<file path="src/rtl/ghost_crash_scheduler_if.sv">
// Scan request/result bundle between the sprite registers,
// the collision scheduler and the game-state FSM.
`timescale 1ns/1ps
interface ghost_crash_scheduler_if #(
  parameter int NUM_GHOSTS = 4,
  parameter int IDW        = 2
);
  logic                    start;
  logic [9:0]              pac_x;
  logic [8:0]              pac_y;
  logic [10*NUM_GHOSTS-1:0] ghost_x;
  logic [9*NUM_GHOSTS-1:0]  ghost_y;
  logic [NUM_GHOSTS-1:0]   ghost_en;
  logic                    busy;
  logic                    done;
  logic [NUM_GHOSTS-1:0]   hit_vec;
  logic                    crash;
  logic [IDW-1:0]          hit_id;

  modport master (
    output start, pac_x, pac_y,
    output ghost_x, ghost_y, ghost_en,
    input  busy, done, hit_vec,
    input  crash, hit_id
  );

  modport slave (
    input  start, pac_x, pac_y,
    input  ghost_x, ghost_y, ghost_en,
    output busy, done, hit_vec,
    output crash, hit_id
  );
endinterface

</file>
<file path="src/rtl/ghost_crash_scheduler.sv">
// Pac-Man/ghost collision checker: snapshots positions and
// scans ghosts through one shared squaring multiplier.
`timescale 1ns/1ps
module ghost_crash_scheduler #(
  parameter int NUM_GHOSTS = 4,
  parameter int RADIUS_SQ  = 2048,
  parameter int IDW        = 2
) (
  input  logic clk,
  input  logic rst,
  ghost_crash_scheduler_if.slave bus
);

  typedef enum logic [2:0] {
    IDLE, SQX, SQY, CMP, DONE
  } state_t;

  localparam logic [31:0] RSQ = RADIUS_SQ;
  localparam logic [IDW-1:0] LAST =
    IDW'(NUM_GHOSTS - 1);

  state_t                  state_q, state_d;
  logic [IDW-1:0]          idx_q, idx_d;
  logic [20:0]             acc_q, acc_d;
  logic [NUM_GHOSTS-1:0]   hits_q, hits_d;
  logic [9:0]              px_q, px_d;
  logic [8:0]              py_q, py_d;
  logic [10*NUM_GHOSTS-1:0] gx_q, gx_d;
  logic [9*NUM_GHOSTS-1:0]  gy_q, gy_d;
  logic [NUM_GHOSTS-1:0]   en_q, en_d;
  logic                    busy_q, busy_d;
  logic                    done_q, done_d;
  logic [NUM_GHOSTS-1:0]   hit_vec_q, hit_vec_d;
  logic                    crash_q, crash_d;
  logic [IDW-1:0]          hit_id_q, hit_id_d;

  logic [9:0]  gx_sel;
  logic [8:0]  gy_sel;
  logic [9:0]  dx;
  logic [8:0]  dy;
  logic [9:0]  opnd;
  logic [19:0] prod;
  logic [IDW-1:0] low_id;

  assign gx_sel = gx_q[idx_q*10 +: 10];
  assign gy_sel = gy_q[idx_q*9 +: 9];

  // Compare before subtracting so the difference never wraps.
  assign dx = (px_q >= gx_sel) ? px_q - gx_sel
                               : gx_sel - px_q;
  assign dy = (py_q >= gy_sel) ? py_q - gy_sel
                               : gy_sel - py_q;

  assign opnd = (state_q == SQY) ? {1'b0, dy} : dx;
  assign prod = {10'b0, opnd} * {10'b0, opnd};

  always_comb begin
    low_id = '0;
    for (int i = NUM_GHOSTS - 1; i >= 0; i--) begin
      if (hits_q[i]) low_id = IDW'(i);
    end
  end

  always_comb begin
    state_d   = state_q;
    idx_d     = idx_q;
    acc_d     = acc_q;
    hits_d    = hits_q;
    px_d      = px_q;
    py_d      = py_q;
    gx_d      = gx_q;
    gy_d      = gy_q;
    en_d      = en_q;
    hit_vec_d = hit_vec_q;
    crash_d   = crash_q;
    hit_id_d  = hit_id_q;
    busy_d    = (state_q == SQX) ||
                (state_q == SQY) ||
                (state_q == CMP);
    done_d    = (state_q == DONE);
    unique case (state_q)
      IDLE: begin
        if (bus.start) begin
          px_d    = bus.pac_x;
          py_d    = bus.pac_y;
          gx_d    = bus.ghost_x;
          gy_d    = bus.ghost_y;
          en_d    = bus.ghost_en;
          idx_d   = '0;
          hits_d  = '0;
          state_d = SQX;
        end
      end
      SQX: begin
        acc_d   = {1'b0, prod};
        state_d = SQY;
      end
      SQY: begin
        acc_d   = acc_q + {1'b0, prod};
        state_d = CMP;
      end
      CMP: begin
        hits_d[idx_q] = (32'(acc_q) < RSQ) &&
                        en_q[idx_q];
        if (idx_q == LAST) begin
          state_d = DONE;
        end else begin
          idx_d   = idx_q + IDW'(1);
          state_d = SQX;
        end
      end
      DONE: begin
        hit_vec_d = hits_q;
        crash_d   = |hits_q;
        hit_id_d  = low_id;
        state_d   = IDLE;
      end
      default: state_d = IDLE;
    endcase
  end

  always_ff @(posedge clk or negedge rst) begin
    if (!rst) begin
      state_q   <= IDLE;
      idx_q     <= '0;
      acc_q     <= '0;
      hits_q    <= '0;
      px_q      <= '0;
      py_q      <= '0;
      gx_q      <= '0;
      gy_q      <= '0;
      en_q      <= '0;
      busy_q    <= 1'b0;
      done_q    <= 1'b0;
      hit_vec_q <= '0;
      crash_q   <= 1'b0;
      hit_id_q  <= '0;
    end else begin
      state_q   <= state_d;
      idx_q     <= idx_d;
      acc_q     <= acc_d;
      hits_q    <= hits_d;
      px_q      <= px_d;
      py_q      <= py_d;
      gx_q      <= gx_d;
      gy_q      <= gy_d;
      en_q      <= en_d;
      busy_q    <= busy_d;
      done_q    <= done_d;
      hit_vec_q <= hit_vec_d;
      crash_q   <= crash_d;
      hit_id_q  <= hit_id_d;
    end
  end

  assign bus.busy    = busy_q;
  assign bus.done    = done_q;
  assign bus.hit_vec = hit_vec_q;
  assign bus.crash   = crash_q;
  assign bus.hit_id  = hit_id_q;

endmodule

</file>
<file path="src/flat_wrapper.sv">
// flat-port wrapper written by rule: the top's interface ports become plain ports
module ghost_crash_scheduler_flat 
#(
  parameter int NUM_GHOSTS = 4,
  parameter int RADIUS_SQ  = 2048,
  parameter int IDW        = 2
)
  (clk, rst, bus_start, bus_pac_x, bus_pac_y, bus_ghost_x, bus_ghost_y, bus_ghost_en, bus_busy, bus_done, bus_hit_vec, bus_crash, bus_hit_id);
  ghost_crash_scheduler_if #(.NUM_GHOSTS(NUM_GHOSTS), .IDW(IDW)) bus_i ();
  input  logic clk;
  input  logic rst;
  input wire logic [$bits(bus_i.start)-1:0] bus_start;
  input wire logic [$bits(bus_i.pac_x)-1:0] bus_pac_x;
  input wire logic [$bits(bus_i.pac_y)-1:0] bus_pac_y;
  input wire logic [$bits(bus_i.ghost_x)-1:0] bus_ghost_x;
  input wire logic [$bits(bus_i.ghost_y)-1:0] bus_ghost_y;
  input wire logic [$bits(bus_i.ghost_en)-1:0] bus_ghost_en;
  output wire logic [$bits(bus_i.busy)-1:0] bus_busy;
  output wire logic [$bits(bus_i.done)-1:0] bus_done;
  output wire logic [$bits(bus_i.hit_vec)-1:0] bus_hit_vec;
  output wire logic [$bits(bus_i.crash)-1:0] bus_crash;
  output wire logic [$bits(bus_i.hit_id)-1:0] bus_hit_id;
  assign bus_i.start = bus_start;
  assign bus_i.pac_x = bus_pac_x;
  assign bus_i.pac_y = bus_pac_y;
  assign bus_i.ghost_x = bus_ghost_x;
  assign bus_i.ghost_y = bus_ghost_y;
  assign bus_i.ghost_en = bus_ghost_en;
  assign bus_busy = bus_i.busy;
  assign bus_done = bus_i.done;
  assign bus_hit_vec = bus_i.hit_vec;
  assign bus_crash = bus_i.crash;
  assign bus_hit_id = bus_i.hit_id;
  ghost_crash_scheduler #(.NUM_GHOSTS(NUM_GHOSTS), .RADIUS_SQ(RADIUS_SQ), .IDW(IDW)) u_core (.clk(clk), .rst(rst), .bus(bus_i));
endmodule
</file>
<file path="config.mk">
export PLATFORM = ihp-sg13g2
export DESIGN_NAME = ghost_crash_scheduler_flat
export DESIGN_NICKNAME = d
export VERILOG_FILES = /design/src/rtl/ghost_crash_scheduler_if.sv /design/src/rtl/ghost_crash_scheduler.sv /design/src/flat_wrapper.sv
export SDC_FILE = /design/constraint.sdc
export NUM_CORES = 1
export LEC_CHECK = 0
export BUFFER_PORTS_ARGS = -buffer_cell sg13g2_buf_2
export CAP_MARGIN = 20
export CORE_ASPECT_RATIO = 1.25
export CORE_MARGIN = 18
export CORE_UTILIZATION = 30
export DETAILED_ROUTE_END_ITERATION = 8
export GPL_TIMING_DRIVEN = 0
export PLACE_DENSITY = 0.52
export SLEW_MARGIN = 10
export SYNTH_ARGS = -nofsm -noshare
export SYNTH_HDL_FRONTEND = slang
export SYNTH_SLANG_ARGS = --single-unit
</file>
<file path="constraint.sdc">
create_clock -name clk -period 5.2 [get_ports clk]
set_input_delay 0.52 -clock clk [delete_from_list [all_inputs] [get_ports clk]]
set_output_delay 0.52 -clock clk [all_outputs]
set_load 0.1 [all_outputs]
</file>
==> metrics, run 1 <==
CTS sink count=138; CTS tree=built; slowest stage delay, CP=0.18 ns; final worst slack=-0.663 ns; post-synthesis mux area share=13.2%; worst-case clock buffer depth=3; largest family of logic cells by synthesized area=simple AND/OR/NAND/NOR gates; maximum capacitance violations=0; global-route wire length before repair=103000 um; Tcrit/Tclk final=113%; area growth from synthesis to final layout=27.8%; XOR/XNOR share of the synthesized area=5.81%; slew at the pin closest to its max-slew limit=0.451 ns; Crit. End Element=register; CTS root buffer=buf_16; IO buf count=110; dpl cells=2019; GRT Max-Usage Layer=Metal2; Die X=294 um; # DRC=0; hold-fix buffers at CTS=0; final slew viol count=0; drt initial violations=1071; headroom to the max-slew limit=82.0%; First-pass DRT Iterations=5; GR Overflow Total=0; Post-DP HPWL=53900 um; crit-path most repeated cell=buf_1; # IOs=111; worst hold path startpoint=u_core.bus.hit_vec[2]; Simple-Gate Fraction of Synth Area=24.9%; core area=82800 um^2; compound-cell area share of the yosys netlist=17.6%; final hold violations=0; Post-Syn Area=25000 um^2; Post-Syn Nets=1913; reg-to-reg endpoint=u_core.acc_q[18]; Worst Hold End=u_core.bus.hit_vec[2]; Critical Path Start Type=register; final setup violation count=9; max-fanout violation count=1; #FFs+latches synth=138; initial core utilization=30.2%; Net count, final=2393; required time at the worst-slack endpoint=5.36 ns; final worst clock skew=0.0338 ns; Netlist cell types=38; GR Util All Layers=8.44%; Global Route Metal4 Usage=1.37%; initial antenna violation count=1; Die Height=359 um; status=finished, violations left; failing checks=max-fanout violations, negative setup slack; GPL Wtd Cong=0.524; number of CTS-inserted buffers=49; Synth Instances=1811; layout cell share with drive strength beyond 1=19.8%; Wirelength per Cell=29.9 um; final cell count without fillers=2300; Final min period=5.86 ns; worst reg2reg path startpoint=u_core.idx_q[0]; Worst path slowest cell=dfrbpq_2; RSZ-0062 raised after global routing=yes; # Taps=0; Critical Path Fanout Max=8; Worst-Skew Late Latency=0.31 ns; mean area per synthesized cell=13.8 um^2; die area=105000 um^2; largest net degree at the start of global routing=17; critical path class=reg2reg; Final Routed Wirelength=68800 um; post-synthesis sequential area ratio=27.1%; Metal3 usage=11.4%; WP data arrival=6.03 ns; synth warn=1; Max Clock Freq=171 MHz; Worst Reg-to-Reg Cells=57; Rows=85; vias per std cell=6.58; Vias=15135; vias in the first global route=14774; ANT nets after route=0; Min-Delay Path Class=reg2reg; Reg clk slew, reported paths=0.02 ns; top_reg_cell synth=dfrbpq_1; Metal2 GRT Util=22.2%; reg2reg setup slack=-0.66 ns; CTS H-Tree Depth=5; hold depth=2; final core utilization=38.6%
==> synth_stat cells, drive strengths merged (16+ instances only) <==
cell | count | area (um^2)
a21o | 51 | 650
a21oi | 122 | 1120
a221oi | 46 | 668
a22oi | 47 | 510
and2 | 40 | 363
and3 | 23 | 292
buf | 247 | 2520
dfrbpq | 138 | 6760
inv | 62 | 337
mux2 | 140 | 2540
mux4 | 20 | 762
nand2 | 141 | 1040
nand2b | 43 | 390
nand3 | 67 | 608
nand3b | 16 | 203
nand4 | 31 | 337
nor2 | 129 | 947
nor2b | 16 | 145
nor3 | 70 | 657
nor4 | 33 | 403
o21ai | 160 | 1450
or2 | 23 | 209
or3 | 25 | 318
xnor2 | 78 | 1130
xor2 | 22 | 319
==> metrics by stage <==
stage | area [um^2] | hold slack (ns) | worst slack (ns) | setup TNS, ns
6_report | 31900 | 0.279 | -0.663 | -4.77
5_1_grt | 31900 | 0.223 | -1.22 | -10.95
4_1_cts | 31700 | 0.285 | -0.415 | -2.92
3_5_place_dp | 26700 | 0.279 | -2.27 | -22.09
3_3_place_gp | 26000 | 0.274 | -0.790 | -4.90
2_1_floorplan | 25000 | 0.270 | 0.141 | 0
==> worst max-delay path by stage <==
stage	slack, ns	from	to	depth (start not counted)
after global placement	-0.79	u_core.idx_q[1]	u_core.acc_q[19]	41
after global routing	-1.22	u_core.idx_q[0]	u_core.acc_q[19]	50
after floorplan	0.14	u_core.idx_q[1]	u_core.acc_q[19]	43
after CTS	-0.42	u_core.idx_q[0]	u_core.acc_q[19]	48
after detailed placement	-2.27	u_core.idx_q[0]	u_core.acc_q[19]	49
final	-0.66	u_core.idx_q[0]	u_core.acc_q[18]	57
==> critical path, delay by kind of cell, from the launching register on <==
kind	cells	cell delay (ns)
AO/OA/AOI/OAI	9	1.11
XOR/XNOR	3	0.36
buffers and inverters	32	2.56
flip-flops	1	0.18
multiplexers	2	0.34
AND/OR/NAND/NOR	11	1.16
==> metal layers <==
metal | vias to the layer above | wire, um | share of wire, %
Metal1 | 7448 | - | -
Metal2 | 6993 | 36700 | 53
Metal3 | 690 | 25900 | 38
Metal4 | 4 | 6220 | 9.0
Metal5 | - | 2 | 0.0029
==> layout make-up <==
class | count | area [um^2]
clock buffers | 49 | 2220
multi-input cells | 1364 | 15800
clock inverters | 10 | 54.4
diodes | 1 | 5.44
flip-flops and latches | 138 | 6760
repair buffers | 458 | 4340
plain buffers | 218 | 2380
inverters | 62 | 337
fillers | 5267 | 50900
==> flip-flops by register name, indices dropped and copies added, names as in the netlist <==
name,count
u_core.acc_q,21
u_core.bus.busy,1
u_core.bus.crash,1
u_core.bus.done,1
u_core.bus.hit_id,2
u_core.bus.hit_vec,4
u_core.en_q,4
u_core.gx_q,40
u_core.gy_q,36
u_core.hits_q,4
u_core.idx_q,2
u_core.px_q,10
u_core.py_q,9
u_core.state_q,3
==> timing repair <==
item | in CTS | in global routing
resized for setup | 213 | 36
setup buffers | 242 | 34
endpoints found under the setup margin | 14 | 12
pin swaps | 132 | 46
==> logic make-up (layout without fill, tap and decap cells) <==
family / count (synthesis) / after routing
AO/OA/AOI/OAI: 426 / 426
AND/OR/NAND/NOR: 678 / 678
other: 0 / 1
flip-flops: 138 / 138
XOR/XNOR: 100 / 100
buffers and inverters: 309 / 797
multiplexers: 160 / 160
==> cells in the final DEF, fill, tap and decap left out, drive strengths merged <==
| master | n |
|---|---|
| and3 | 23 |
| xnor2 | 78 |
| mux4 | 20 |
| inv | 72 |
| antennanp | 1 |
| or3 | 25 |
| xor2 | 22 |
| dfrbpq | 138 |
| a221oi | 46 |
| a21o | 51 |
| nand2 | 141 |
| a22oi | 47 |
| or2 | 23 |
| and4 | 14 |
| a21oi | 122 |
| mux2 | 140 |
| buf | 725 |
| nand2b | 43 |
| o21ai | 160 |
| nor2b | 16 |
| and2 | 40 |
| nand3 | 67 |
| nor4 | 33 |
| nor3 | 70 |
| nor2 | 129 |
| nand3b | 16 |
| nand4 | 31 |
| or4 | 7 |
Power of run 1 is not shown: default switching activity piles up to over one toggle a cycle in this logic, so the estimate is an artifact.
==> run 2: changes to the inputs <==
--- a/config.mk
+++ b/config.mk
@@ -5,6 +5,7 @@
 export SDC_FILE = /design/constraint.sdc
 export NUM_CORES = 1
 export LEC_CHECK = 0
+export ABC_AREA = 1
 export BUFFER_PORTS_ARGS = -buffer_cell sg13g2_buf_2
 export CAP_MARGIN = 20
 export CORE_ASPECT_RATIO = 1.25
==> metrics, run 2 <==
status=finished, violations left; failing checks=max-fanout violations, negative setup slack; Worst Path Buf+Inv=14 (-56%); number of CTS-inserted buffers=49 (unchanged); Reg clk slew, reported paths=0.02 ns (about the same); Worst-Skew Late Latency=0.31 ns (about the same); RSZ-0062 raised after global routing=yes; CTS tree=built; CTS sink count=138 (unchanged); post-synthesis sequential area ratio=30.8% (+3.7 points); Rows=79 (-7.1%); global-route wire length before repair=79000 um (-23%); Final Routed Wirelength=52800 um (-23%); GR Overflow Total=0 (unchanged); slowest stage delay, CP=0.20 ns (+0.02 ns); required time at the worst-slack endpoint=5.38 ns (+0.02 ns); die area=94100 um^2 (-11%); Die X=278 um (-5.5%); Vias=12066 (-20%); Final Cell Area=27800 um^2 (-13%); largest reg by FF count=u_core.gx_q; largest net degree at the start of global routing=17 (unchanged); final worst slack=-0.202 ns (+0.461 ns); GPL Wtd Cong=0.520 (-0.71%); Min-Delay Path Class=reg2reg; final setup violation count=9 (unchanged); synth warn=1 (unchanged); drt initial violations=698 (-35%); Crit. End Element=register; initial antenna violation count=0 (-1); mean area per synthesized cell=13.0 um^2 (-5.7%); Net count, final=2211 (-7.6%); crit-path leading delay family=simple AND/OR/NAND/NOR gates; max-fanout violation count=1 (unchanged); IO buf count=110 (unchanged); # IOs=111 (unchanged); Critical Path Fanout Max=8 (unchanged); Filler cells=4667 (-11%); Final min period=5.40 ns (-0.461 ns); # Taps=0 (unchanged); Worst path slowest cell=dfrbpq_2; First-pass DRT Iterations=4 (-1); top_reg_cell synth=dfrbpq_1; initial core utilization=30.5% (+0.28 points); Tcrit/Tclk final=104% (-8.9 points); final hold violations=0 (unchanged); largest area contributor in the synthesized netlist=dfrbpq_1; slew at the pin closest to its max-slew limit=0.391 ns (-0.0597 ns); Critical Path Start Type=register; Post-DP Area=23400 um^2 (-12%); headroom to the max-slew limit=84.4% (+2.4 points); core area=72100 um^2 (-13%); Post-Syn Area=22000 um^2 (-12%); WP data arrival=5.58 ns (-0.45 ns); layout cell share with drive strength beyond 1=27.7% (+7.9 points); cell with the most instances after synthesis=nand2_1; max FFs per register=40 (unchanged); maximum capacitance violations=0 (unchanged); crit-path most repeated cell=nand2_2; CTS root buffer=buf_16; GR Util All Layers=7.21% (-1.2 points); Max Clock Freq=185 MHz (+8.5%); Netlist cell types=37 (-2.6%); final worst clock skew=0.0216 ns (-0.0122 ns); vias per std cell=5.70 (-13%); ant diodes=0 (-1); Post-Syn Nets=1789 (-6.5%); ANT nets after route=0 (unchanged); commonest cells after routing, fill and taps aside=251 x buf_1, 217 x nand2_1, 199 x inv_1, 187 x nand2_2, 169 x nand3_1; Wirelength per Cell=24.9 um (-17%); Synth top cells by count=256 x nand2_1, 191 x inv_1, 169 x nand3_1; Top Registers=u_core.gx_q (40), u_core.gy_q (36), u_core.acc_q (21); worst-case clock buffer depth=3 (unchanged); # DRC=0 (unchanged); final slew viol count=0 (unchanged); Die Height=338 um (-5.6%); CTS H-Tree Depth=5 (unchanged); share of the synthesized area in the top cell type=30.8% (+3.7 points); Post-DP HPWL=42100 um (-22%); critical path class=reg2reg; vias in the first global route=11701 (-21%); Synth Instances=1687 (-6.8%); #FFs+latches synth=138 (unchanged); most common cell after layout, fill and taps aside=buf_1; worst-case hold slack=0.288 ns (+0.00898 ns); area growth from synthesis to final layout=26.4%; Synth area leaders=dfrbpq_1 31%, nand2_1 8.5%, nand2_2 7.3%
-- run 2: worst paths after layout --
| kind | start | end | slack, ns | cells after the start |
|---|---|---|---|---|
| max | u_core.idx_q[1] | u_core.acc_q[19] | -0.20 | 62 |
| min | u_core.bus.hit_vec[2] | u_core.bus.hit_vec[2] | 0.29 | 2 |
| max reg2reg | u_core.idx_q[1] | u_core.acc_q[19] | -0.20 | 62 |
| min reg2reg | u_core.bus.hit_vec[2] | u_core.bus.hit_vec[2] | 0.29 | 2 |
| max in group asynchronous | rst | u_core.state_q[2] | 3.57 | 6 |
| min in group asynchronous | rst | u_core.acc_q[8] | 0.65 | 2 |
-- run 2: per-layer routing --
layer | global-route usage, % | up-vias | wire, um
Metal3 | 10.2 | 298 | 20100
Metal5 | 0 | - | 0
Metal2 | 19.2 | 5407 | 30100
Metal4 | 0.365 | 0 | 2530
Metal1 | - | 6361 | -
-- run 2: per-stage QoR --
step / utilization [%] / setup WS [ns] / std cells / setup TNS [ns]
finish: 38.5 / -0.202 / 2117 / -1.19
detailed placement: 32.5 / -1.57 / 1858 / -14.53
CTS: 37.5 / -0.246 / 2053 / -1.83
global route: 38.5 / -0.637 / 2117 / -5.39
global placement: 31.8 / -0.164 / 1797 / -0.535
floorplan: - / 0.642 / 1687 / 0
-- run 2: cell families (layout without fill, tap and decap cells) --
family | after synthesis | count (layout) | share of synthesized area, %
AND/OR/NAND/NOR | 885 | 885 | 35.7
buffers and inverters | 294 | 724 | 12.4
AO/OA/AOI/OAI | 220 | 220 | 9.87
flip-flops | 138 | 138 | 30.8
multiplexers | 76 | 76 | 6.28
XOR/XNOR | 74 | 74 | 4.89
-- run 2: worst min-delay path, cell delays in order, from the launching register on --
cell and delay (ns):
dfrbpq_1 0.17, nand2_1 0.04, o21ai_1 0.04
-- run 2: area by class of cell --
type | count | area (um^2) | area share, %
Multi-Input combinational cell | 1255 | 12700 | 45.8
Sequential cell | 138 | 6760 | 24.4
Clock inverter | 10 | 54.4 | 0.196
Inverter | 223 | 1360 | 4.88
Timing Repair Buffer | 376 | 3390 | 12.2
Buffer | 66 | 1240 | 4.48
Clock buffer | 49 | 2220 | 8.01
-- run 2: timing repair --
action,in CTS,in global routing
hold endpoints to repair,0,0
gates resized for setup,92,45
pin swaps,114,105
setup endpoints to repair,15,12
hold buffers,0,0
setup buffers,139,72
Power of run 2 is left out for the same reason.
==> run 3: changes to the inputs <==
--- a/config.mk
+++ b/config.mk
@@ -13,7 +13,9 @@
 export CORE_UTILIZATION = 30
 export DETAILED_ROUTE_END_ITERATION = 8
 export GPL_TIMING_DRIVEN = 0
+export HOLD_SLACK_MARGIN = 0.06
 export PLACE_DENSITY = 0.52
+export SETUP_SLACK_MARGIN = 0.1
 export SLEW_MARGIN = 10
 export SYNTH_ARGS = -nofsm -noshare
 export SYNTH_HDL_FRONTEND = slang
==> metrics, run 3 (same netlist as run 2, synthesis figures left out) <==
status=finished, violations left; failing checks=max-fanout violations, negative setup slack; WP data arrival=5.59 ns (about the same); Net count, final=2281 (+3.2%); largest reg by FF count=u_core.gx_q; Max Clock Freq=185 MHz (about the same); Die X=278 um (unchanged); Min-Delay Path Class=reg2reg; Global Route Metal4 Usage=0.437% (+0.072 points); # DRC=0 (unchanged); Worst-Skew Late Latency=0.30 ns (about the same); CTS tree=built; final worst clock skew=0.0202 ns (-0.00146 ns); GPL Wtd Cong=0.520 (unchanged); First-pass DRT Iterations=5 (+1); Worst path slowest cell=xor2_1; GRT Max-Usage Layer=Metal2; Metal3 usage=10.3% (+0.13 points); final cell count without fillers=2187 (+3.3%); final setup violation count=9 (unchanged); Final Routed Wirelength=53900 um (+2.2%); most common cell after layout, fill and taps aside=buf_1; layout cell share with drive strength beyond 1=28.2% (+0.49 points); Critical Path Start Type=register; largest net degree at the start of global routing=17 (unchanged); initial core utilization=30.5% (unchanged); initial antenna violation count=0 (unchanged); dpl cells=1858 (unchanged); IO buf count=110 (unchanged); Reg clk slew, reported paths=0.02 ns (about the same); critical path class=reg2reg; commonest cells after routing, fill and taps aside=309 x buf_1, 210 x nand2_1, 195 x inv_1, 194 x nand2_2, 169 x nand3_1; Post-DP HPWL=42100 um (unchanged); slew at the pin closest to its max-slew limit=0.363 ns (-0.0282 ns); CTS H-Tree Depth=5 (unchanged); GR Util All Layers=7.39% (+0.17 points); Critical Path Fanout Max=7 (-1); global-route wire length before repair=80900 um (+2.5%); # IOs=111 (unchanged); max FFs per register=40 (unchanged); # Taps=0 (unchanged); final slew viol count=0 (unchanged); Setup WS pre-CTS=-1.57 ns (unchanged); Tcrit/Tclk final=104% (about the same); Top Registers=u_core.gx_q (40), u_core.gy_q (36), u_core.acc_q (21); number of CTS-inserted buffers=49 (unchanged); GR Overflow Total=0 (unchanged); vias per std cell=5.66 (-0.72%); CTS sink count=138 (unchanged); Final min period=5.40 ns (+0.00269 ns); required time at the worst-slack endpoint=5.39 ns (about the same); die area=94100 um^2 (unchanged); final hold violations=0 (unchanged); max-fanout violation count=1 (unchanged); headroom to the max-slew limit=85.5% (+1.1 points); Rows=79 (unchanged); Die Height=338 um (unchanged); final core utilization=39.5% (+1.0 points); Metal2 GRT Util=19.7% (+0.54 points); slowest stage delay, CP=0.21 ns (about the same); Crit. End Element=register; area growth from synthesis to final layout=29.8%; CTS root buffer=buf_16; drt initial violations=652 (-6.6%); core area=72100 um^2 (unchanged); maximum capacitance violations=0 (unchanged); worst-case clock buffer depth=3 (unchanged); Vias=12375 (+2.6%); hold-fix buffers at CTS=0 (unchanged); ant diodes=0 (unchanged); final worst slack=-0.205 ns (-0.00269 ns); crit-path most repeated cell=nand2_2; vias in the first global route=12048 (+3.0%); Wirelength per Cell=24.6 um (-1.1%); ANT nets after route=0 (unchanged); RSZ-0062 raised after global routing=yes
## run 3: final cells by class
type                       instances  area (um^2)
multi-input combinational       1255        12800
buffer                            71         1410
timing repair buffer             441         3910
inverter                         223         1360
clock inverter                    10         54.4
sequential                       138         6760
clock buffer                      49         2220
fill                            4618        43600
## run 3: final timing paths
path | slack [ns] | end | from | cells after the start
max in group asynchronous | 3.54 | u_core.state_q[2] | rst | 6
max | -0.20 | u_core.acc_q[20] | u_core.idx_q[1] | 57
min in group asynchronous | 0.67 | u_core.acc_q[8] | rst | 2
min reg2reg | 0.29 | u_core.gx_q[21] | u_core.gx_q[21] | 2
min | 0.29 | u_core.gx_q[21] | u_core.gx_q[21] | 2
max reg2reg | -0.20 | u_core.acc_q[20] | u_core.idx_q[1] | 57
## run 3: metrics by stage
| step | instance area (um^2) | hold slack, ns | setup TNS, ns |
|---|---|---|---|
| floorplan | 22000 | 0.266 | 0 |
| global placement | 23000 | 0.276 | -0.535 |
| detailed placement | 23400 | 0.279 | -14.53 |
| CTS | 27900 | 0.286 | -0.896 |
| global route | 28500 | 0.304 | -5.79 |
| finish | 28500 | 0.287 | -1.23 |
## run 3: worst max-delay path, delay by kind of cell (launching register included)
kind / cells / cell delay (ns)
buffers and inverters: 15 / 1.11
AND/OR/NAND/NOR: 27 / 1.97
AO/OA/AOI/OAI: 7 / 0.80
XOR/XNOR: 8 / 1.21
flip-flops: 1 / 0.19
## run 3: per-layer routing
layer | wire [um] | up-vias | share of wire [%]
Metal1 | - | 6509 | -
Metal2 | 30700 | 5512 | 57
Metal3 | 20200 | 352 | 38
Metal4 | 2920 | 2 | 5.4
Metal5 | 8 | - | 0.015
## run 3: what timing repair did
action | 4_1_cts | 5_1_grt
resized for setup | 122 | 37
setup endpoints to repair | 15 | 12
setup buffers | 204 | 66
gates cloned | 0 | 0
pin swaps | 131 | 103
Power of run 3 is left out for the same reason.
